## src/rtl/pwm_sample_player.sv

```systemverilog
// Multi-channel PWM playback engine: fetches one duty per channel each period over
// a req/ack handshake, double-buffers it and drives edge- or centre-aligned PWM.
module pwm_sample_player #(
    parameter int DATA_W   = 8,
    parameter int CHANNELS = 2,
    parameter int DIV      = 1,
    parameter int UCNT_W   = 16
) (
    input  logic                         clk_i,
    input  logic                         rst_ni,
    input  logic                         enable_i,
    input  logic                         mode_i,
    output logic                         req_o,
    input  logic                         ack_i,
    input  logic [CHANNELS*DATA_W-1:0]   sample_in_i,
    input  logic                         underrun_clr_i,
    output logic [CHANNELS-1:0]          pwm_out_o,
    output logic                         period_start_o,
    output logic                         underrun_o,
    output logic [UCNT_W-1:0]            underrun_count_o
);

    localparam int PRE_W = (DIV > 1) ? $clog2(DIV) : 1;
    localparam logic [PRE_W-1:0]  PRE_LAST = PRE_W'(DIV - 1);
    localparam logic [DATA_W-1:0] MAX      = '1;
    localparam logic [DATA_W-1:0] ONE      = DATA_W'(1);

    typedef enum logic [1:0] {IDLE, REQ, FULL} state_t;

    state_t                           state_q, state_d;
    logic [PRE_W-1:0]                 pre_q, pre_d;
    logic [DATA_W-1:0]                cnt_q, cnt_d;
    logic                             down_q, down_d;
    logic                             mode_q, mode_d;
    logic [CHANNELS-1:0][DATA_W-1:0]  active_q, active_d;
    logic [CHANNELS-1:0][DATA_W-1:0]  shadow_q, shadow_d;
    logic                             shadow_valid_q, shadow_valid_d;
    logic [CHANNELS-1:0]              pwm_q, pwm_d;
    logic                             pstart_q, pstart_d;
    logic                             under_q, under_d;
    logic [UCNT_W-1:0]                ucnt_q, ucnt_d;
    logic                             tick;
    logic                             boundary;

    assign tick     = enable_i && (pre_q == PRE_LAST);
    // A period ends when the counter is about to return to 0.
    assign boundary = tick && (mode_q ? (down_q && (cnt_q == ONE)) : (cnt_q == MAX));

    genvar gi;
    generate
        for (gi = 0; gi < CHANNELS; gi++) begin : g_pwm
            assign pwm_d[gi] = enable_i && (cnt_q < active_q[gi]);
        end
    endgenerate

    always_comb begin
        state_d        = state_q;
        pre_d          = pre_q;
        cnt_d          = cnt_q;
        down_d         = down_q;
        mode_d         = mode_q;
        active_d       = active_q;
        shadow_d       = shadow_q;
        shadow_valid_d = shadow_valid_q;
        pstart_d       = boundary;
        under_d        = 1'b0;
        ucnt_d         = ucnt_q;
        req_o          = (state_q == REQ);

        if (!enable_i) begin
            pre_d  = '0;
            cnt_d  = '0;
            down_d = 1'b0;
            mode_d = mode_i;
        end else begin
            pre_d = tick ? '0 : pre_q + PRE_W'(1);
            if (tick) begin
                if (!mode_q) begin
                    cnt_d = cnt_q + ONE;
                end else if (!down_q) begin
                    if (cnt_q == MAX) begin
                        down_d = 1'b1;
                        cnt_d  = cnt_q - ONE;
                    end else begin
                        cnt_d = cnt_q + ONE;
                    end
                end else if (cnt_q <= ONE) begin
                    cnt_d  = '0;
                    down_d = 1'b0;
                end else begin
                    cnt_d = cnt_q - ONE;
                end
                if (boundary) mode_d = mode_i;
            end
        end

        case (state_q)
            IDLE: state_d = REQ;
            REQ: begin
                if (ack_i) begin
                    // A sample arriving on the boundary itself goes straight to active.
                    if (boundary) begin
                        active_d = sample_in_i;
                    end else begin
                        shadow_d       = sample_in_i;
                        shadow_valid_d = 1'b1;
                        state_d        = FULL;
                    end
                end else if (boundary) begin
                    under_d = 1'b1;
                end
            end
            FULL: begin
                if (boundary && shadow_valid_q) begin
                    active_d       = shadow_q;
                    shadow_valid_d = 1'b0;
                    state_d        = REQ;
                end
            end
            default: state_d = IDLE;
        endcase

        // Clear wins over accumulation, but a coincident underrun still counts once.
        if (underrun_clr_i) begin
            ucnt_d = under_d ? UCNT_W'(1) : '0;
        end else if (under_d && !(&ucnt_q)) begin
            ucnt_d = ucnt_q + UCNT_W'(1);
        end
    end

    always_ff @(posedge clk_i or negedge rst_ni) begin
        if (!rst_ni) begin
            state_q        <= IDLE;
            pre_q          <= '0;
            cnt_q          <= '0;
            down_q         <= 1'b0;
            mode_q         <= 1'b0;
            active_q       <= '0;
            shadow_q       <= '0;
            shadow_valid_q <= 1'b0;
            pwm_q          <= '0;
            pstart_q       <= 1'b0;
            under_q        <= 1'b0;
            ucnt_q         <= '0;
        end else begin
            state_q        <= state_d;
            pre_q          <= pre_d;
            cnt_q          <= cnt_d;
            down_q         <= down_d;
            mode_q         <= mode_d;
            active_q       <= active_d;
            shadow_q       <= shadow_d;
            shadow_valid_q <= shadow_valid_d;
            pwm_q          <= pwm_d;
            pstart_q       <= pstart_d;
            under_q        <= under_d;
            ucnt_q         <= ucnt_d;
        end
    end

    assign pwm_out_o        = pwm_q;
    assign period_start_o   = pstart_q;
    assign underrun_o       = under_q;
    assign underrun_count_o = ucnt_q;

endmodule

```

## config.mk

```make
export PLATFORM = ihp-sg13g2
export DESIGN_NAME = pwm_sample_player
export DESIGN_NICKNAME = d
export VERILOG_FILES = /design/src/rtl/pwm_sample_player.sv
export SDC_FILE = /design/constraint.sdc
export NUM_CORES = 1
export LEC_CHECK = 0
export BUFFER_PORTS_ARGS = -buffer_cell sg13g2_buf_2
export CORE_MARGIN = 20
export CORE_UTILIZATION = 32
export DETAILED_ROUTE_END_ITERATION = 10
export PLACE_DENSITY = 0.49
export SETUP_SLACK_MARGIN = 0.5
export SYNTH_ARGS = -nofsm -noshare
export SYNTH_HDL_FRONTEND = slang
export SYNTH_SLANG_ARGS = --single-unit
```

## constraint.sdc

```tcl
create_clock -name clk_i -period 2.2 [get_ports clk_i]
set_clock_uncertainty 0.2 [all_clocks]
set_input_delay 0.33 -clock clk_i [delete_from_list [all_inputs] [get_ports clk_i]]
set_output_delay 0.33 -clock clk_i [all_outputs]
set_load 0.005 [all_outputs]
```

==> results of run 1 <==
-- critical path, stage by stage (launching register included) --
cell and delay, ps:
dfrbpq_1 230, nor4_2 180, and4_2 240, o21ai_1 150, and3_2 170, buf_2 150
mux2_2 170
-- report_power, final --
group | internal [mW] | total (mW) | switching, mW
registers | 1.82 | 1.88 | 0.0573
logic | 0.260 | 0.427 | 0.167
clock network | 1.11 | 1.56 | 0.451
-- synthesized netlist by cell type, types with 2 or more instances --
library cell  number
nor2b_1            6
nand3_1            4
buf_4              3
buf_2              2
nand2_1           14
o21ai_1           19
nor3_1            17
buf_8              2
nand4_1            5
and2_1             3
a21o_1             4
nand2b_1          17
mux2_2             8
inv_1             24
dfrbpq_1          65
nor2_1            34
xnor2_1           20
a21oi_1           18
buf_1              8
mux2_1            36
buf_16             2
nor4_1            10
and3_1             4
a22oi_1           10
-- cell type report --
cell class / instances / area (sq um) / share of cell area (%)
clock buffers: 17 / 749 / 9.82
clock inverters: 15 / 81.6 / 1.07
inverters: 24 / 131 / 1.71
multi-input cells: 238 / 2740 / 36.0
flip-flops and latches: 65 / 3190 / 41.8
repair buffers: 83 / 737 / 9.66
-- layer usage --
layer / global-route usage (%) / part of all wire [%]
Metal2: 11.6 / 53
Metal3: 8.12 / 46
Metal4: 0 / 0.76
Metal5: 0 / 0
-- kinds of logic after synthesis --
group / Yosys count / synth area share (%)
AND/OR/NAND/NOR: 121 / 17.4
buffers and inverters: 41 / 6.17
XOR/XNOR: 21 / 4.84
AO/OA/AOI/OAI: 52 / 8.09
flip-flops: 65 / 50.6
multiplexers: 44 / 12.9
-- final timing paths --
kind	endpoint	slack, ps	cells after the start
min in group asynchronous	shadow_q[12]	60	1
worst min register to register	state_q[0]	100	1
worst min-delay path	mode_q	30	3
worst max register to register	shadow_q[0]	580	6
worst max-delay path	shadow_q[0]	580	6
max in group asynchronous	state_q[0]	1160	4
-- what timing repair did --
item	CTS	global route
setup endpoints to repair	31	44
hold buffers	2	0
setup buffers	5	5
pin swaps	4	4
endpoints found under the hold margin	2	0
resized for setup	2	3
-- metrics by stage --
step           total power [mW]  utilization [%]  hold WS (ps)
6_report                   3.86             40.1          28.1
5_1_grt                    4.00             40.1          12.6
4_1_cts                    3.90             39.7          8.42
3_5_place_dp               2.32             34.9          86.6
3_3_place_gp               2.31             34.9          85.2
2_1_floorplan              2.24                -          70.7
-- registers in the layout (all words and copies together), names as in the netlist, 2 cells and up --
name	flops
active_q	16
pwm_out_o	2
state_q	2
shadow_q	16
cnt_q	8
underrun_count_o	16
==> results.yml, run 1 <==
status:
  status: "finished, violations left"
  failed_checks: "max-fanout violations"
cells_and_area:
  layout-drive-gt1-share_pct: 18.8
  final_common_cell: "dfrbpq_1"
  mostFrequentLayoutCells: "dfrbpq_1 (64), buf_2 (44), inv_1 (39)"
  final_cells: 442
  area_growth_pct: 21.1
  fillers: 1185
  num_antenna_cells: 0
  nets: 451
  stdcell_area_sq_um: 7630
setup_path:
  worst-setup-path-type: "reg -> reg"
  required_ps: 2170
  worstSetupStartpointType: "register"
  critPathArrivalTime_ps: 1590
  cp-startpoint: "cnt_q[6]"
  cp_max_fo: 8
  r2r_start: "cnt_q[6]"
  critPathCaptureType: "register"
sta:
  setup_ws_ps: 581
  finalSetupViolations: 0
  period_share_pct: 73.6
  fmax_ghz: 0.618
  rsz0062_at_grt: "yes"
  finalCriticalPeriod_ps: 1620
  tightest_slew_ps: 262
  finalHoldViolations: 0
  finalSetupTns_ps: 0
  drv_fanout: 1
  slew_violations: 0
  timing.slew.headroom_pct: 89.6
clock_network:
  cts_buffer_depth: 2
  cts_tree: "built"
  clock_latency_ps: 290
  cts_buffers: 17
  htree_levels: 4
  cts-root-buf: "buf_8"
  cts.sinks: 65
  clk_pin_slew_ps: 30
detailed_routing:
  wl_metal2_mm: 5.95
  routed_wirelength_mm: 11.2
  drc: 0
  metal3_length_mm: 5.12
  vias: 2637
  drtIter0Drc: 91
  viasPerCell: 5.97
  ant_nets: 0
  wl_per_cell_um: 25.2
  drt_first_pass_iters: 4
  wl_metal4_um: 85
synthesis:
  synth_area_sq_um: 6300
  ys_warn_count: 1
  synth_area_per_cell_sq_um: 18.3
  yosys.area.top_type_share_pct: 50.6
  ys_seq_elements: 65
  yosysSeqAreaShare_pct: 50.6
  synthesis.nets: 366
  ys_top_cells_by_area: "dfrbpq_1 (51%), mux2_1 (10%), xnor2_1 (4.6%), nor2_1 (3.9%), o21ai_1 (2.7%)"
  syn_inst: 344
  synth_flop_cell: "dfrbpq_1"
  yosysTopAreaCell: "dfrbpq_1"
  netlist-cell-type-count: 33
grt:
  grt_overflow: 0
  grt_use_total_pct: 4.83
  first_global_vias: 2897
  grt_antenna_before_repair: 0
  grt_pass1_wl_mm: 18.0
  grt_start_max_net_pins: 17
die:
  io-pin-count: 43
  core_sq_um: 19000
  die_area_sq_um: 32500
  fp-row-count: 36
  die_h_um: 180
  start_util_pct: 33.1
  tapCellCount: 0
  fp.dieW_um: 180
placement:
  place_ws_ps: 375
  hpwl_mm: 8.30
  dpl.cell_count: 398
  gp_congestion: 0.489
  portBuffers: 42
  dpl_cell_area_sq_um: 6640
power_and_ir_drop:
  leakage_nw: 756
  ir_drop_v: 0.0149
  power_density_nw_per_um2: 507
hold_path:
  hp-class: "in -> reg"
  hp-start: "mode_i"
run:
  drv_cap: 0
Power figures use the tool's default switching activity.
==> run 2, diff against run 1 <==
==> constraint.sdc (replaced) <==
create_clock -name clk_i -period 1.7 [get_ports clk_i]
set_clock_uncertainty 0.2 [all_clocks]
set_input_delay 0.255 -clock clk_i [delete_from_list [all_inputs] [get_ports clk_i]]
set_output_delay 0.255 -clock clk_i [all_outputs]
set_load 0.005 [all_outputs]
==> run 2 against run 1 <==
  * The run still ends with max-fanout violations unresolved
  * Combinational power grew 56%
  * Flip-flop and latch count is the same
  * Sequential power grew 30%
  * Clock-buffer cell count is the same
  * Critical path depth grew 2
  * Critical endpoint is now underrun_count_o[12]
==> results.yml, run 2 (synthesis gave the netlist of run 1 again) <==
power_and_ir_drop:
  swShare_pct: 17.6
  seqPwrFrac_pct: 47.7
  total_power_mw: 5.12
  switchingPower_mw: 0.900
  pwr-share-comb_pct: 13.0
  clkPwrFrac_pct: 39.3
  ir_drop_v: 0.0107
  p_int_mw: 4.22
  power_density_nw_per_um2: 590
  leakage_nw: 709
clock_network:
  cts_buffer_depth: 2
  cts-root-buf: "buf_8"
  htree_levels: 4
  cts_buffers: 17
  clock_latency_ps: 300
  cts.sinks: 65
  clk_pin_slew_ps: 30
  cts_tree: "built"
setup_path:
  ff2ff_path_depth: 8
  required_ps: 1680
  critPathArrivalTime_ps: 1520
  cp_max_fo: 6
  cp-startpoint: "cnt_q[7]"
  worstSetupStartpointType: "register"
  worst-setup-path-type: "reg -> reg"
  reg2reg_slack_ps: 160
  critPathCaptureType: "register"
  r2r_start: "cnt_q[7]"
  endpoint: "underrun_count_o[12]"
  r2r_end: "underrun_count_o[12]"
cells_and_area:
  nets: 514
  area_growth_pct: 37.8
  mostFrequentLayoutCells: "buf_1 (60), dfrbpq_1 (50), buf_2 (50)"
  layout-drive-gt1-share_pct: 28.9
  num_antenna_cells: 0
  stdcell_area_sq_um: 8680
  final_common_cell: "buf_1"
placement:
  gp_congestion: 0.483
  portBuffers: 42
  dpl_cell_area_sq_um: 6870
  hpwl_mm: 8.67
detailed_routing:
  drt_first_pass_iters: 4
  drtIter0Drc: 128
  metal3_length_mm: 5.15
  wl_metal4_um: 142
  wl_per_cell_um: 24.3
  vias: 2847
  wl_metal2_mm: 6.98
  viasPerCell: 5.64
  ant_nets: 0
  routed_wirelength_mm: 12.3
  drc: 0
sta:
  rsz0062_at_grt: "yes"
  timing.slew.headroom_pct: 89.0
  slew_violations: 0
  finalCriticalPeriod_ps: 1540
  fmax_ghz: 0.648
  period_share_pct: 90.8
  drv_fanout: 1
  finalHoldViolations: 0
  tightest_slew_ps: 276
  finalSetupViolations: 0
  finalSetupTns_ps: 0
grt:
  grt_use_total_pct: 5.16
  grt_pass1_wl_mm: 19.0
  grt_antenna_before_repair: 0
  grt_start_max_net_pins: 17
  first_global_vias: 3021
  grt_overflow: 0
run:
  drv_cap: 0
die:
  start_util_pct: 33.1
  tapCellCount: 0
  io-pin-count: 43
  die_h_um: 180
  die_area_sq_um: 32500
  fp.dieW_um: 180
  fp-row-count: 36
  core_sq_um: 19000
status:
  failed_checks: "max-fanout violations"
  status: "finished, violations left"
hold_path:
  hp-class: "in -> reg"
==> run 2: power by group through the flow <==
stage | combinational (mW) | clock (mW) | sequential [mW]
2_1_floorplan | 0.477 | 0 | 2.43
3_3_place_gp | 0.582 | 0 | 2.45
3_5_place_dp | 0.583 | 0 | 2.46
4_1_cts | 0.643 | 2.05 | 2.44
5_1_grt | 0.721 | 2.12 | 2.46
6_report | 0.665 | 2.01 | 2.44
==> run 2: metrics by stage <==
stage               hold WS [ps]  utilization, %  std cells  worst slack [ps]
floorplan                   75.2               -        344               212
global placement            85.5            36.1        413               174
detailed placement           100            36.1        413               159
CTS                         16.4            44.4        497               231
global route                39.9            45.7        505              86.6
finish                      34.7            45.7        505               157
==> run 2: layout make-up <==
type | instances | area (sq um)
Sequential cell | 65 | 3210
Clock inverter | 15 | 81.6
Clock buffer | 17 | 749
Multi-Input combinational cell | 238 | 2940
Inverter | 24 | 145
Fill cell | 1122 | 10300
Timing Repair Buffer | 146 | 1550
==> run 2: how the worst min path moves through the flow <==
stage	slack (ps)	endpoint	start	cells past startpoint
after global placement	90	state_q[0]	state_q[1]	1
final	30	state_q[0]	ack_i	4
after global routing	40	state_q[0]	ack_i	4
after CTS	20	state_q[0]	ack_i	4
after floorplan	80	state_q[0]	state_q[1]	1
after detailed placement	100	active_q[9]	active_q[9]	2
==> run 2: worst max-delay path: stages (launching register included) <==
cell      delay [ps]
dfrbpq_2         190
nor4_2           170
and4_2           260
o21ai_1           90
buf_4            130
buf_1             90
nor4_2           160
xnor2_1          120
nor2_1            40
==> run 2: timing repair <==
item                                   in CTS  in global routing
endpoints found under the hold margin      22                  0
pin swaps                                  24                 18
setup endpoints to repair                  63                 66
gates resized for setup                    34                 29
hold buffers                               21                  0
setup buffers                              31                  8
==> run 2: layer usage <==
metal,track usage [%],vias up,share of wire (%)
Metal5,0,-,0
Metal4,0,0,1.2
Metal3,8.01,35,42
Metal2,13.2,1256,57
Metal1,-,1556,-
==> run 3, diff against run 2 <==
--- a/config.mk
+++ b/config.mk
@@ -6,8 +6,10 @@
 export NUM_CORES = 1
 export LEC_CHECK = 0
 export BUFFER_PORTS_ARGS = -buffer_cell sg13g2_buf_2
+export CORE_ASPECT_RATIO = 0.7
 export CORE_MARGIN = 20
 export CORE_UTILIZATION = 32
+export CTS_CLUSTER_SIZE = 4
 export DETAILED_ROUTE_END_ITERATION = 10
 export PLACE_DENSITY = 0.49
 export SETUP_SLACK_MARGIN = 0.5
==> run 3 against run 2 <==
  * The run still ends with max-fanout violations unresolved
  * Global-route usage barely moved
  * Die area rose by 0.55%
  * Sequential power barely moved
  * Critical path depth rose by 1
  * Largest cell class unchanged
  * Worst hold slack improved by 47 ps
  * Total power rose by 0.21%
  * Cell count fell by 0.40%
  * Non-clock buffer count fell by 2
  * Clock-buffer cell count did not move
  * Flip-flop and latch count did not move
  * Sequential share of layout area barely moved
==> results.yml, run 3 (synthesis gave the netlist of run 1 again) <==
cells_and_area:
  nets: 512
  num_antenna_cells: 0
  mostFrequentLayoutCells: "buf_2 (56), buf_1 (52), dfrbpq_1 (51)"
  layout-drive-gt1-share_pct: 30.2
  fillers: 1110
  area_growth_pct: 37.8
  final_common_cell: "buf_2"
power_and_ir_drop:
  leakage_nw: 706
  power_density_nw_per_um2: 591
  switchingPower_mw: 0.913
  clkPwrFrac_pct: 39.3
  seqPwrFrac_pct: 47.5
  p_int_mw: 4.22
  swShare_pct: 17.8
  ir_drop_v: 0.0110
  total_power_mw: 5.13
  pwr-share-comb_pct: 13.2
sta:
  timing.slew.headroom_pct: 90.2
  finalCriticalPeriod_ps: 1510
  finalSetupViolations: 0
  finalSetupTns_ps: 0
  setup_ws_ps: 187
  tightest_slew_ps: 246
  period_share_pct: 89.0
  finalHoldViolations: 0
  slew_violations: 0
  fmax_ghz: 0.661
  drv_fanout: 1
  rsz0062_at_grt: "yes"
status:
  failed_checks: "max-fanout violations"
  status: "finished, violations left"
grt:
  grt_antenna_before_repair: 0
  grt_start_max_net_pins: 17
  grt_overflow: 0
  grt_use_total_pct: 5.20
  grt_pass1_wl_mm: 19.2
  first_global_vias: 3126
setup_path:
  critPathCaptureType: "register"
  worst-setup-path-type: "reg -> reg"
  critPathArrivalTime_ps: 1480
  r2r_start: "cnt_q[5]"
  reg2reg_slack_ps: 190
  endpoint: "state_q[0]"
  worstSetupStartpointType: "register"
  ff2ff_path_depth: 9
  cp-startpoint: "cnt_q[5]"
  r2r_end: "state_q[0]"
  required_ps: 1660
  cp_max_fo: 4
placement:
  place_ws_ps: 71.1
  portBuffers: 42
  hpwl_mm: 8.65
  gp_congestion: 0.483
clock_network:
  cts_tree: "built"
  clock_latency_ps: 290
  cts_buffers: 17
  cts-root-buf: "buf_8"
  cts.sinks: 65
  htree_levels: 4
  clk_pin_slew_ps: 30
  cts_buffer_depth: 2
die:
  die_area_sq_um: 32700
  fp.dieW_um: 208
  start_util_pct: 33.2
  fp-row-count: 30
  die_h_um: 157
  io-pin-count: 43
  tapCellCount: 0
  core_sq_um: 18900
hold_path:
  hp-class: "in -> async"
detailed_routing:
  drc: 0
  wl_per_cell_um: 24.4
  top_layer: "Metal4"
  routed_wirelength_mm: 12.3
  metal3_length_mm: 5.90
  viasPerCell: 5.68
  vias: 2859
  wl_metal2_mm: 6.24
  drtIter0Drc: 73
  ant_nets: 0
  wl_metal4_um: 111
  drt_first_pass_iters: 4
run:
  drv_cap: 0
run 3: cell types whose count changed in the layout (fill, tap and decap cells not counted), moves of 2 or more:
cell   change
inv_4      -2
buf_1      -8
buf_2      +6
inv_1      +2
run 3: timing repair:
item | in CTS | in global routing
endpoints found under the hold margin | 23 | 0
setup buffers | 29 | 14
gates resized for setup | 51 | 16
pin swaps | 37 | 17
hold buffers | 20 | 0
endpoints found under the setup margin | 64 | 65
run 3: layout make-up:
| type | count | area (sq um) | area share [%] |
|---|---|---|---|
| sequential | 65 | 3210 | 37.0 |
| inverter | 24 | 134 | 1.55 |
| multi-input combinational | 238 | 2950 | 34.0 |
| clock inverter | 15 | 81.6 | 0.941 |
| clock buffer | 17 | 749 | 8.63 |
| timing repair buffer | 144 | 1550 | 17.9 |
run 3: metal layers:
metal / vias up / GRT usage, %
Metal1: 1547 / -
Metal4: 0 / 0
Metal5: - / 0
Metal2: 1292 / 11.5
Metal3: 20 / 9.49
run 3: worst max-delay path: stages, from the launching register on:
cell	delay, ps
dfrbpq_2	190
nor4_2	160
and4_2	240
o21ai_1	140
buf_1	100
buf_2	90
buf_8	80
nand3_1	50
nand2_1	70
a21oi_2	70
run 3: how the worst min path moves through the flow:
stage | from | endpoint | depth (start not counted)
2_1_floorplan | state_q[1] | state_q[0] | 1
5_1_grt | rst_ni | underrun_count_o[4] | 2
3_3_place_gp | state_q[1] | state_q[0] | 1
4_1_cts | ack_i | state_q[0] | 4
3_5_place_dp | state_q[1] | state_q[0] | 1
6_report | rst_ni | underrun_count_o[4] | 2
run 3: power by group through the flow:
stage,sequential (mW),clock [mW],combinational (mW)
after detailed placement,2.45,0,0.584
after CTS,2.44,2.06,0.637
after global placement,2.45,0,0.585
after floorplan,2.43,0,0.477
final,2.44,2.02,0.676
after global routing,2.46,2.13,0.737
run 3: through the flow:
step	util, %	hold slack [ps]	instances	cell area (sq um)
finish	45.8	82.2	503	8680
global placement	36.1	89.9	408	6850
CTS	44.8	25.9	489	8490
global route	45.8	93.8	503	8680
floorplan	-	75.2	344	6400
detailed placement	36.1	94.9	408	6850
